**src/rtl/seq_pkg.sv**
```systemverilog
// Shared definitions for the serial pattern generator and the sequence-detector benches.
package seq_pkg;

  typedef logic [1:0] state_t;

  localparam state_t StIdle = 2'd0;
  localparam state_t StSend = 2'd1;
  localparam state_t StGap  = 2'd2;
  localparam state_t StFin  = 2'd3;

  localparam logic [3:0] DEF_PAT_1010 = 4'b1010;

endpackage

```
**src/rtl/seq_shift_out.sv**
```systemverilog
// Loadable parallel-in/serial-out register; exposes the bit that becomes the MSB after a shift.
module seq_shift_out #(
  parameter int unsigned Width = 4
) (
  input  logic             clk_i,
  input  logic             rst_ni,
  input  logic             load_i,
  input  logic             shift_i,
  input  logic [Width-1:0] data_i,
  output logic             next_bit_o
);

  logic [Width-1:0] sr_q;

  // Rotating keeps every bit live; the top reloads between repetitions anyway.
  always_ff @(posedge clk_i or negedge rst_ni) begin
    if (!rst_ni) begin
      sr_q <= '0;
    end else if (load_i) begin
      sr_q <= data_i;
    end else if (shift_i) begin
      sr_q <= {sr_q[Width-2:0], sr_q[Width-1]};
    end
  end

  assign next_bit_o = sr_q[Width-2];

endmodule

```
**src/rtl/seq_pattern_gen.sv**
```systemverilog
// Serial pattern transmitter: sends a latched pattern MSB-first, reps times, with optional gaps.
module seq_pattern_gen
  import seq_pkg::*;
#(
  parameter int unsigned PAT_W    = 4,
  parameter int unsigned CNT_W    = 4,
  parameter logic        IDLE_LVL = 1'b0
) (
  input  logic             clk,
  input  logic             rst,
  input  logic             start,
  input  logic [PAT_W-1:0] pattern,
  input  logic [CNT_W-1:0] reps,
  input  logic [CNT_W-1:0] gap,
  input  logic             abort,
  output logic             x_out,
  output logic             x_valid,
  output logic             busy,
  output logic             done
);

  localparam int unsigned    BW      = (PAT_W > 1) ? $clog2(PAT_W) : 1;
  localparam logic [BW-1:0]  BitLast = BW'(PAT_W - 1);

  state_t           state_q, state_d;
  logic [BW-1:0]    bit_cnt_q, bit_cnt_d;
  logic [CNT_W-1:0] reps_left_q, reps_left_d;
  logic [CNT_W-1:0] gap_len_q, gap_len_d;
  logic [CNT_W-1:0] gap_cnt_q, gap_cnt_d;
  logic [PAT_W-1:0] pat_q, pat_d;
  logic [PAT_W-1:0] load_val;
  logic             sr_load, sr_shift, sr_next_bit;
  logic             x_out_q, x_out_d;
  logic             x_valid_q, x_valid_d;
  logic             busy_q, busy_d;
  logic             done_q, done_d;

  seq_shift_out #(
    .Width(PAT_W)
  ) u_shift (
    .clk_i     (clk),
    .rst_ni    (rst),
    .load_i    (sr_load),
    .shift_i   (sr_shift),
    .data_i    (load_val),
    .next_bit_o(sr_next_bit)
  );

  always_comb begin
    state_d     = state_q;
    bit_cnt_d   = bit_cnt_q;
    reps_left_d = reps_left_q;
    gap_len_d   = gap_len_q;
    gap_cnt_d   = gap_cnt_q;
    pat_d       = pat_q;
    load_val    = pat_q;
    sr_load     = 1'b0;
    sr_shift    = 1'b0;

    case (state_q)
      StIdle: begin
        if (start) begin
          if (reps != '0) begin
            load_val    = pattern;
            pat_d       = pattern;
            sr_load     = 1'b1;
            reps_left_d = reps;
            gap_len_d   = gap;
            bit_cnt_d   = BitLast;
            state_d     = StSend;
          end else begin
            state_d = StFin;
          end
        end
      end
      StSend: begin
        if (bit_cnt_q != '0) begin
          sr_shift  = 1'b1;
          bit_cnt_d = bit_cnt_q - 1'b1;
        end else begin
          reps_left_d = reps_left_q - 1'b1;
          if (reps_left_q == CNT_W'(1)) begin
            state_d = StFin;
          end else if (gap_len_q != '0) begin
            gap_cnt_d = gap_len_q - 1'b1;
            state_d   = StGap;
          end else begin
            sr_load   = 1'b1;
            bit_cnt_d = BitLast;
          end
        end
      end
      StGap: begin
        if (gap_cnt_q == '0) begin
          sr_load   = 1'b1;
          bit_cnt_d = BitLast;
          state_d   = StSend;
        end else begin
          gap_cnt_d = gap_cnt_q - 1'b1;
        end
      end
      StFin: state_d = StIdle;
      default: state_d = StIdle;
    endcase

    // Cancel wins over everything else, including a same-edge reload.
    if (abort && (state_q != StIdle)) begin
      state_d  = StIdle;
      sr_load  = 1'b0;
      sr_shift = 1'b0;
    end

    // Outputs are precomputed from the next state so they come straight from flops.
    x_valid_d = (state_d == StSend);
    busy_d    = (state_d == StSend) || (state_d == StGap);
    done_d    = (state_d == StFin);
    if (state_d == StSend) begin
      x_out_d = sr_load ? load_val[PAT_W-1] : sr_next_bit;
    end else begin
      x_out_d = IDLE_LVL;
    end
  end

  always_ff @(posedge clk or negedge rst) begin
    if (!rst) begin
      state_q     <= StIdle;
      bit_cnt_q   <= '0;
      reps_left_q <= '0;
      gap_len_q   <= '0;
      gap_cnt_q   <= '0;
      pat_q       <= '0;
      x_out_q     <= IDLE_LVL;
      x_valid_q   <= 1'b0;
      busy_q      <= 1'b0;
      done_q      <= 1'b0;
    end else begin
      state_q     <= state_d;
      bit_cnt_q   <= bit_cnt_d;
      reps_left_q <= reps_left_d;
      gap_len_q   <= gap_len_d;
      gap_cnt_q   <= gap_cnt_d;
      pat_q       <= pat_d;
      x_out_q     <= x_out_d;
      x_valid_q   <= x_valid_d;
      busy_q      <= busy_d;
      done_q      <= done_d;
    end
  end

  assign x_out   = x_out_q;
  assign x_valid = x_valid_q;
  assign busy    = busy_q;
  assign done    = done_q;

endmodule
```
**config.mk**
```make
export PLATFORM = asap7
export DESIGN_NAME = seq_pattern_gen
export DESIGN_NICKNAME = d
export VERILOG_FILES = /design/src/rtl/seq_pkg.sv /design/src/rtl/seq_shift_out.sv /design/src/rtl/seq_pattern_gen.sv
export SDC_FILE = /design/constraint.sdc
export NUM_CORES = 1
export LEC_CHECK = 0
export BUFFER_PORTS_ARGS = -buffer_cell BUFx2_ASAP7_75t_R
export CAP_MARGIN = 20
export CORE_MARGIN = 1
export CORE_UTILIZATION = 52
export CORNER = BC
export DETAILED_ROUTE_END_ITERATION = 12
export PLACE_DENSITY = 0.84
export SLEW_MARGIN = 20
export SYNTH_ARGS = -nofsm -noshare
export SYNTH_HDL_FRONTEND = slang
export SYNTH_HIERARCHICAL = 1
export SYNTH_MINIMUM_KEEP_SIZE = 0
export SYNTH_SLANG_ARGS = --single-unit
```
**constraint.sdc**
```tcl
# times in ps, capacitances in fF
create_clock -name clk -period 302 [get_ports clk]
set_clock_uncertainty 5 [all_clocks]
set_input_delay 45.3 -clock clk [delete_from_list [all_inputs] [get_ports clk]]
set_output_delay 45.3 -clock clk [all_outputs]
set_load 5 [all_outputs]
```
==> key figures, run 1 <==
Outcome
  • Status: completed

Timing
  • Crit path time final: 251.3 ps
  • Slew HR: 72.63%
  • Final Max Slew Viols: 0
  • Tcrit/Tclk final: 83.21%
  • Final Hold Vio Count: 0
  • Setup violators final: 0
  • Fin Hold WS: 7.694 ps
  • Fmax: 3979 MHz
  • RSZ-0062 raised after global routing: false
  • Setup tns final: 0 ps
  • Worst Tran Pin Value: 87.59 ps

Global route
  • Gr busiest metal: M2
  • Largest net degree at the start of global routing: 29
  • GR Util M3: 12.95%
  • Gr ovfl total: 0
  • All-Layer GR Usage: 6.680%
  • M2 GRT Util: 15.68%
  • Vias in the first global route: 1507
  • Global-route wire length before repair: 677 um
  • GR Util M4: 2.129%

Finish
  • Reg area: 10.61 sq um
  • Diodes inserted: 0
  • Filler instances: 223
  • Area added between synthesis and finish: 15.53%
  • Fin area: 27.98 sq um
  • Non-Filler Instances: 265
  • Area occupied by multi-input gates: 11.87 sq um
  • Nets: 234
  • Proportion of layout cells with a drive suffix above 1: 28.57%

Detailed routing
  • Wirelength per Cell: 1.491 um
  • DR iter-0 viols: 44
  • TritonRoute pass-1 iters: 4
  • Vias: 1686
  • Antenna-violating nets left: 0
  • Routed wire length: 395 um
  • DRC Markers: 0
  • Drt via density: 6.362

Clock network
  • CTS Buffer Depth: 2
  • CTS tree: built
  • Post-CTS Setup Inserts: 0
  • CTS Buf Count: 3
  • Post-CTS Hold Buffers: 0
  • CTS root buffer: BUFx2
  • CTS sink cnt: 28
  • # resized after CTS: 0
  • H-tree level count: 1
  • Worst-Skew Late Latency: 39 ps
  • Worst-path clk slew: 35 ps

Floorplanning
  • Full die area: 77.86 sq um
  • Core box area: 43.74 sq um
  • Die Ht: 8.824 um
  • Num ports: 20
  • Row count: 24
  • Chip Width: 8.824 um
  • Initial core utilization: 55.37%

Logic synthesis
  • Top cell type's share of synthesized area: 43.83%
  • Commonest cells post-synth: DFFASRHQNx1 (28), INVx1 (24), NAND2x1 (18), AO21x1 (13), OA21x2 (12)
  • Seq/Total Area, Yosys: 43.83%
  • Synth area leader: DFFASRHQNx1
  • Ys Warns: 33
  • Synth area leaders: DFFASRHQNx1 (44%), NAND2x1 (6.5%), OA21x2 (5.1%)
  • Synth Flop Type: DFFASRHQNx1
  • Synthesis-stage register bit count: 28
  • Adder-Cell Fraction of Synth Area: 0%
  • Post-synthesis xor/xnor area fraction: 1.987%
  • Compound-cell area share of the yosys netlist: 28.24%
  • Fraction of synthesis flops using an asynchronous set or reset pin: 100.0%
  • Most common cell in the netlist: DFFASRHQNx1
  • Synth unique cells: 32
  • Post-Syn Area: 24.22 sq um
  • Post-synthesis simple-gate area fraction: 18.78%
  • Synth Instances: 172
  • Mean Syn Cell Area: 0.1408 sq um
  • Largest family of logic cells by synthesized area: compound AO/OA/AOI/OAI gates

Worst setup path
  • CP Class: reg -> reg
  • Critical Path Start Type: flip-flop
  • Critical Path RT: 338 ps
  • R2R Setup Slk: 51 ps
  • RR Endpoint: u_shift/sr_q[3]
  • Arr. time, crit path: 287 ps
  • Crit path max fanout: 12
  • Crit end category: flip-flop
  • Reg2reg start: state_q[0]
  • FF-to-FF path depth: 7

Worst hold path
  • Min-delay worst type: in -> async

Place
  • Area post-placement: 27.69 sq um
  • DP HPWL: 305.3 um
  • Final GP Congestion: 0.5058
  • Port Buffers: 19
  • Dpl cells: 261

Power and ir drop
  • Final Power: 903.4 uW
  • Pwr dens: 32290 nW/um^2
  • Peak VDD IR: 5804 uV
  • Pleak: 12.50 nW

Run
  • Maxcap violations: 0
flip-flops by register name, summed over array words and instances, names as in the netlist:
signal and cells:
bit_cnt_q 2, busy 1, done 1, gap_cnt_q 4, gap_len_q 4, pat_q 4
reps_left_q 4, state_q 2, u_shift/sr_q 4, x_out 1, x_valid 1
cells by family (layout without fill, tap and decap cells):
group / after synthesis / count (layout)
other: 2 / 28
DFF: 28 / 28
buffers and inverters: 30 / 49
xor gates and xnor gates: 3 / 3
AOI/OAI and AO/OA: 59 / 59
and+or+nand+nor: 50 / 50
power by group:
group	internal [mW]	switching (mW)
Clock	0.0157	0.0428
Combinational	0.259	0.262
Sequential	0.245	0.0792
Total	0.519	0.384
layout make-up:
cell class	count	share of cell area, %
clock buffers	3	0.7817
clock inverters	1	0.2606
inverters	25	3.960
multi-input cells	112	42.42
flip-flops and latches	28	37.94
well taps	48	5.003
tie cells	28	4.377
repair buffers	20	5.263
critical path: stages (launching register included):
cell	delay, ps
DFFASRHQNx1	68
AND3x1	26
AND2x2	32
AOI221x1	30
NOR2x1	25
INVx1	15
OA211x2	31
AO21x2	18
cells in the final DEF, fill, tap and decap left out, types with 2 or more instances in the layout:
master and instances:
DFFASRHQNx1 28, AO21x2 4, OR3x1 8, XNOR2x2 2
INVx1 24, AO32x1 2, AND2x4 2, AND4x1 3
AND2x2 5, NAND2x1 18, AND3x1 4, AO21x1 13
AOI211x1 2, NOR2x1 9, AOI22x1 3, OA211x2 8
AOI21x1 3, OAI21x1 5, TIEHIx1 28, OA21x2 12
BUFx2 22, AOI221x1 2
through the flow:
stage	utilization, %	worst slack (ps)
floorplan	-	82.20
global route	63.97	41.48
detailed placement	63.30	53.66
global placement	63.30	59.44
finish	63.97	50.69
CTS	63.97	52.96
routing by layer:
| metal | vias up | routed length, um |
|---|---|---|
| M4 | 12 | 42 |
| M1 | 654 | - |
| M5 | 0 | 11 |
| M2 | 912 | 150 |
| M3 | 108 | 190 |
| M7 | - | 0 |
| M6 | 0 | 0 |
worst max-delay path by stage:
stage	start	end
6_report	state_q[0]	u_shift/sr_q[3]
3_5_place_dp	reps[0]	u_shift/sr_q[2]
2_1_floorplan	state_q[1]	u_shift/sr_q[0]
4_1_cts	state_q[0]	u_shift/sr_q[2]
5_1_grt	state_q[0]	u_shift/sr_q[3]
3_3_place_gp	reps[0]	u_shift/sr_q[3]
No activity file was read; power rests on OpenSTA's default activity.
==> run 2, diff against run 1 <==
--- a/config.mk
+++ b/config.mk
@@ -11,7 +11,7 @@
 export CORE_UTILIZATION = 52
 export CORNER = BC
 export DETAILED_ROUTE_END_ITERATION = 12
-export PLACE_DENSITY = 0.84
+export PLACE_DENSITY = 0.86
 export SLEW_MARGIN = 20
 export SYNTH_ARGS = -nofsm -noshare
 export SYNTH_HDL_FRONTEND = slang
==> constraint.sdc (replaced) <==
# times in ps, capacitances in fF
create_clock -name clk -period 210 [get_ports clk]
set_clock_uncertainty 5 [all_clocks]
set_input_delay 31.5 -clock clk [delete_from_list [all_inputs] [get_ports clk]]
set_output_delay 31.5 -clock clk [all_outputs]
set_load 5 [all_outputs]
==> key figures, run 2 (synthesis results as in run 1) <==
Finish
  • Reg area: 10.61 sq um (unchanged)
  • Filler instances: 231 (+3.6%)
  • Fin area: 30.63 sq um (+9.5%)
  • Area occupied by multi-input gates: 11.87 sq um (unchanged)
  • Proportion of layout cells with a drive suffix above 1: 37.75% (+9.2 points)
  • Most common cell after layout, fill and taps aside: BUFx2
  • Most frequent cells in the layout: BUFx2 (32), DFFASRHQNx1 (28), TIEHIx1 (28)
  • Diodes inserted: 0 (unchanged)
  • Area added between synthesis and finish: 26.49%
  • Nets: 266 (+14%)

Global route
  • GR Util M4: 1.863% (-0.27 points)
  • Vias in the first global route: 1733 (+15%)
  • Gr ovfl total: 0 (unchanged)
  • Gr busiest metal: M2
  • M2 GRT Util: 16.38% (+0.70 points)
  • GR Util M3: 15.49% (+2.5 points)
  • All-Layer GR Usage: 7.529% (+0.85 points)
  • Global-route wire length before repair: 743 um (+9.7%)
  • Largest net degree at the start of global routing: 29 (unchanged)

Detailed routing
  • M4 WL: 39 um (-7.1%)
  • TritonRoute pass-1 iters: 2 (-2)
  • Antenna-violating nets left: 0 (unchanged)
  • WL M3: 242 um (+27%)
  • DRC Markers: 0 (unchanged)
  • Drt via density: 6.276 (-1.4%)
  • Wirelength per Cell: 1.539 um (+3.2%)
  • WL M2: 160 um (+6.7%)
  • DR iter-0 viols: 20 (-55%)
  • Routed wire length: 457 um (+16%)
  • Vias: 1864 (+11%)

Clock network
  • CTS tree: built
  • CTS sink cnt: 28 (unchanged)
  • Post-CTS Setup Inserts: 0 (unchanged)
  • Worst-Skew Late Latency: 40 ps (about the same)
  • CTS root buffer: BUFx2
  • CTS Buf Count: 3 (unchanged)
  • CTS Buffer Depth: 2 (unchanged)
  • H-tree level count: 1 (unchanged)
  • Worst-path clk slew: 38 ps (+2 ps)

Timing
  • Tcrit/Tclk final: 97.25% (+14 points)
  • Setup violators final: 0 (unchanged)
  • RSZ-0062 raised after global routing: false
  • Crit path time final: 204.2 ps (-47.08 ps)
  • Final Max Slew Viols: 0 (unchanged)
  • Final Hold Vio Count: 0 (unchanged)
  • Setup tns final: 0 ps (unchanged)
  • Fmax: 4897 MHz (+23%)
  • Slew HR: 72.20% (-0.43 points)
  • Worst Tran Pin Value: 88.96 ps (+1.365 ps)

Worst setup path
  • Reg2reg start: state_q[0]
  • FF-to-FF path depth: 6 (-1)
  • Critical Path Start Type: flip-flop
  • R2R Setup Slk: 6 ps (-45 ps)
  • Crit path max fanout: 6 (-6)
  • Critical Path RT: 233 ps (-104 ps)
  • Crit end category: flip-flop
  • Arr. time, crit path: 227 ps (-59 ps)
  • Crit. Startpoint: state_q[0]
  • CP Class: reg -> reg

Floorplanning
  • Num ports: 20 (unchanged)
  • Initial core utilization: 55.37% (unchanged)
  • Chip Width: 8.824 um (unchanged)
  • Die Ht: 8.824 um (unchanged)
  • Full die area: 77.86 sq um (unchanged)
  • Core box area: 43.74 sq um (unchanged)
  • Row count: 24 (unchanged)

Power and ir drop
  • Pleak: 14.63 nW (+17%)
  • Final Power: 1.426 mW (+58%)
  • Pwr dens: 46550 nW/um^2 (+44%)
  • Peak VDD IR: 8913 uV (+54%)

Worst hold path
  • Min-delay worst type: in -> async

Place
  • Area post-placement: 29.61 sq um (+7.0%)
  • DP HPWL: 348.8 um (+14%)
  • Final GP Congestion: 0.5001 (-1.1%)
  • Port Buffers: 19 (unchanged)

Outcome
  • Status: completed

Run
  • Maxcap violations: 0 (unchanged)
-- run 2: timing repair --
action,CTS,global route
endpoints found under the hold margin,37,0
hold buffers,10,0
resized for setup,0,0
-- run 2: through the flow --
step / setup WS (ps) / std cells / utilization [%] / hold WS, ps
floorplan: -6.027 / 198 / - / 9.597
finish: 5.775 / 297 / 70.03 / 6.225
detailed placement: 13.00 / 283 / 67.70 / 38.77
global placement: 14.24 / 283 / 67.70 / 38.32
CTS: 7.756 / 297 / 70.03 / 6.420
global route: 0.1876 / 297 / 70.03 / 5.590
-- run 2: per-layer routing --
| metal | share of wire, % | up-vias |
|---|---|---|
| M6 | 0 | 0 |
| M3 | 53 | 100 |
| M7 | 0 | - |
| M1 | - | 718 |
| M2 | 35 | 1033 |
| M4 | 8.5 | 13 |
| M5 | 3.3 | 0 |
-- run 2: final timing paths --
check,end
max,reps_left_q[0]
min reg2reg,reps_left_q[3]
min in group clk,gap_len_q[1]
max reg2reg,reps_left_q[0]
max in group asynchronous,gap_cnt_q[0]
min,gap_len_q[2]
-- run 2: cell type report --
cell class / instances / share of cell area [%]
inverter: 25 / 3.617
tap: 48 / 4.569
tie: 28 / 3.998
clock buffer: 3 / 0.7139
multi-input combinational: 112 / 38.74
clock inverter: 1 / 0.2380
sequential: 28 / 34.65
timing repair buffer: 52 / 13.47
-- run 2: report_power, final --
group	switching (mW)	internal, mW	leakage, nW
combinational	0.440	0.465	11.2
clock	0.0643	0.0228	0.179
sequential	0.0822	0.352	3.27
total	0.586	0.840	14.6
-- run 2: worst max-delay path: stages, from the launching register on --
cell and delay [ps]:
DFFASRHQNx1 63, BUFx3 23, OR3x1 23, BUFx3 18, NAND2x1 24, OA21x2 21
OA21x2 14
==> run 3, diff against run 2 <==
--- a/config.mk
+++ b/config.mk
@@ -5,6 +5,7 @@
 export SDC_FILE = /design/constraint.sdc
 export NUM_CORES = 1
 export LEC_CHECK = 0
+export ABC_AREA = 1
 export BUFFER_PORTS_ARGS = -buffer_cell BUFx2_ASAP7_75t_R
 export CAP_MARGIN = 20
 export CORE_MARGIN = 1
@@ -12,6 +13,7 @@
 export CORNER = BC
 export DETAILED_ROUTE_END_ITERATION = 12
 export PLACE_DENSITY = 0.86
+export SKIP_CTS_REPAIR_TIMING = 1
 export SLEW_MARGIN = 20
 export SYNTH_ARGS = -nofsm -noshare
 export SYNTH_HDL_FRONTEND = slang
==> key figures, run 3 <==
Clock network
  • CTS Buffer Depth: 2 (unchanged)
  • CTS root buffer: BUFx2
  • CTS tree: built
  • CTS sink cnt: 28 (unchanged)
  • Worst-path clk slew: 37 ps (about the same)
  • Worst-Skew Late Latency: 40 ps (about the same)
  • CTS Buf Count: 3 (unchanged)
  • H-tree level count: 1 (unchanged)

Timing
  • Tcrit/Tclk final: 98.85% (+1.6 points)
  • Final Max Slew Viols: 0 (unchanged)
  • Fmax: 4817 MHz (-1.6%)
  • Setup tns final: 0 ps (unchanged)
  • Slew HR: 71.79% (-0.41 points)
  • Setup violators final: 0 (unchanged)
  • RSZ-0062 raised after global routing: true
  • Crit path time final: 207.6 ps (+3.361 ps)
  • Final worst slack: 2.414 ps (-3.361 ps)
  • Worst Tran Pin Value: 90.28 ps (+1.321 ps)
  • Final Hold Vio Count: 0 (unchanged)

Detailed routing
  • WL M2: 176 um (+10%)
  • DR iter-0 viols: 56 (+180%)
  • Vias: 1892 (+1.5%)
  • WL M3: 248 um (+2.5%)
  • TritonRoute pass-1 iters: 2 (unchanged)
  • Drt via density: 5.665 (-9.7%)
  • Antenna-violating nets left: 0 (unchanged)
  • Routed wire length: 466 um (+2.0%)
  • DRC Markers: 0 (unchanged)
  • M4 WL: 33 um (-15%)
  • Wirelength per Cell: 1.395 um (-9.3%)

Finish
  • Most frequent cells in the layout: NAND2x1 (40), BUFx2 (31), DFFASRHQNx1 (28), TIEHIx1 (28), BUFx3 (23)
  • Fin area: 34.69 sq um (+13%)
  • Nets: 299 (+12%)
  • Filler instances: 276 (+19%)
  • Area added between synthesis and finish: 24.23%
  • Most common cell after layout, fill and taps aside: NAND2x1
  • Proportion of layout cells with a drive suffix above 1: 33.69% (-4.1 points)
  • Non-Filler Instances: 334 (+12%)
  • Diodes inserted: 0 (unchanged)

Floorplanning
  • Num ports: 20 (unchanged)
  • Die Ht: 9.327 um (+5.7%)
  • Full die area: 86.99 sq um (+12%)
  • Initial core utilization: 54.56% (-0.81 points)
  • Row count: 26 (+8.3%)
  • Core box area: 51.18 sq um (+17%)
  • Chip Width: 9.327 um (+5.7%)

Global route
  • Global-route wire length before repair: 748 um (+0.67%)
  • Vias in the first global route: 1760 (+1.6%)
  • Largest net degree at the start of global routing: 29 (unchanged)
  • Gr ovfl total: 0 (unchanged)
  • All-Layer GR Usage: 6.529% (-1.0 points)

Power and ir drop
  • Pwr dens: 46460 nW/um^2 (-0.18%)
  • Peak VDD IR: 10100 uV (+13%)
  • Power share of the combinational group: 67.9% (+4.4 points)
  • Sequential share of power: 25.8% (-4.6 points)
  • Final Power: 1.612 mW (+13%)
  • Pleak: 18.15 nW (+24%)
  • Switching share of power: 47.04% (+5.9 points)
  • Power Internal: 853.4 uW (+1.6%)
  • P_sw: 758.2 uW (+29%)
  • Clock network power share: 6.3% (+0.2 points)

Place
  • Dpl cells: 313 (+11%)
  • Port Buffers: 19 (unchanged)
  • Final GP Congestion: 0.5187 (+3.7%)
  • DP HPWL: 361.4 um (+3.6%)
  • Area post-placement: 32.88 sq um (+11%)
  • DP Worst Slack: 5.785 ps (-7.217 ps)

Logic synthesis
  • Post-Syn Area: 27.92 sq um (+15%)
  • Ys Warns: 33 (unchanged)
  • Most common cell in the netlist: NAND2x1
  • Synth area leader: DFFASRHQNx1
  • Synth Instances: 203 (+18%)
  • Synth area leaders: DFFASRHQNx1 (38%), NAND2x1 (13%), OAI21x1 (8.4%)
  • Seq/Total Area, Yosys: 38.02% (-5.8 points)
  • Commonest cells post-synth: NAND2x1 (40), DFFASRHQNx1 (28), INVx1 (20), OAI21x1 (20), NOR2x1 (19)
  • Compound-cell area share of the yosys netlist: 19.74% (-8.5 points)
  • Synth unique cells: 27 (-16%)
  • Mean Syn Cell Area: 0.1375 sq um (-2.3%)
  • Synth Flop Type: DFFASRHQNx1
  • Adder-Cell Fraction of Synth Area: 0% (unchanged)
  • Synthesis-stage register bit count: 28 (unchanged)
  • Fraction of synthesis flops using an asynchronous set or reset pin: 100.0% (unchanged)
  • Largest family of logic cells by synthesized area: simple AND/OR/NAND/NOR gates
  • Post-synthesis xor/xnor area fraction: 1.149% (-0.84 points)
  • Post-synthesis simple-gate area fraction: 34.10% (+15 points)
  • Top cell type's share of synthesized area: 38.02% (-5.8 points)

Worst setup path
  • Crit path max fanout: 6 (unchanged)
  • Critical Path RT: 230 ps (-4 ps)
  • Arr. time, crit path: 227 ps (about the same)
  • Crit end category: flip-flop
  • Critical Path Start Type: flip-flop
  • CP Class: reg -> reg

Run
  • Maxcap violations: 0 (unchanged)

Worst hold path
  • Min-delay worst type: in -> async

Outcome
  • Status: completed
==> run 3: path summary, 6_finish.rpt <==
path | startpoint | to | slack [ps] | depth (start not counted)
worst max-delay path | state_q[0] | u_shift/sr_q[1] | 2 | 9
worst min-delay path | rst | gap_cnt_q[3] | 6 | 2
worst min register to register | pat_q[3] | pat_q[3] | 34 | 1
min in group clk | gap[3] | gap_len_q[3] | 10 | 3
max in group asynchronous | rst | pat_q[3] | 169 | 2
worst max register to register | state_q[0] | u_shift/sr_q[1] | 2 | 9
==> run 3: kinds of logic (layout without fill, tap and decap cells) <==
logic type,count (synthesis),in the layout
and+or+nand+nor,93,93
DFF,28,28
xor gates and xnor gates,2,2
buffers and inverters,28,81
other,2,28
AOI/OAI and AO/OA,50,50
==> run 3: layer usage <==
layer / up-vias / global-route usage [%] / share of wire, %
M6: 0 / 0 / 0
M3: 71 / 13.50 / 53
M2: 1038 / 14.80 / 38
M1: 772 / - / -
M4: 11 / 1.875 / 7.1
M7: - / 0 / 0
M5: 0 / 1.566 / 1.7
==> run 3: worst max-delay path: stages, from the launching register on <==
cell	delay [ps]
DFFASRHQNx1	56
BUFx6f	21
NAND2x2	10
NOR2x2	12
AOI22x1	13
AOI21x1	22
BUFx3	23
NOR2x1	9
OAI21x1	10
NAND2x2	8
==> run 3: power by group through the flow <==
stage          combinational (mW)  sequential, mW  clock [mW]
5_1_grt                      1.14           0.421       0.106
3_5_place_dp                 1.04           0.423           0
6_report                     1.09           0.416       0.102
2_1_floorplan               0.895           0.433           0
3_3_place_gp                 1.03           0.421           0
4_1_cts                      1.05           0.416       0.104
==> run 3: layout make-up <==
cell class                 instances  area, sq um  share of cell area (%)
tap                               52        1.516                   4.372
sequential                        28        10.61                   30.60
timing repair buffer              53        4.345                   12.53
tie                               28        1.225                   3.531
multi-input combinational        145        15.35                   44.26
clock buffer                       4       0.3937                   1.135
inverter                          24        1.239                   3.573
==> run 3: per-stage QoR <==
stage | utilization [%] | hold WS (ps)
after floorplan | - | 9.597
after global placement | 64.24 | 33.06
after detailed placement | 64.24 | 33.44
after CTS | 65.01 | -3.050
after global routing | 67.78 | 8.501
final | 67.78 | 5.650
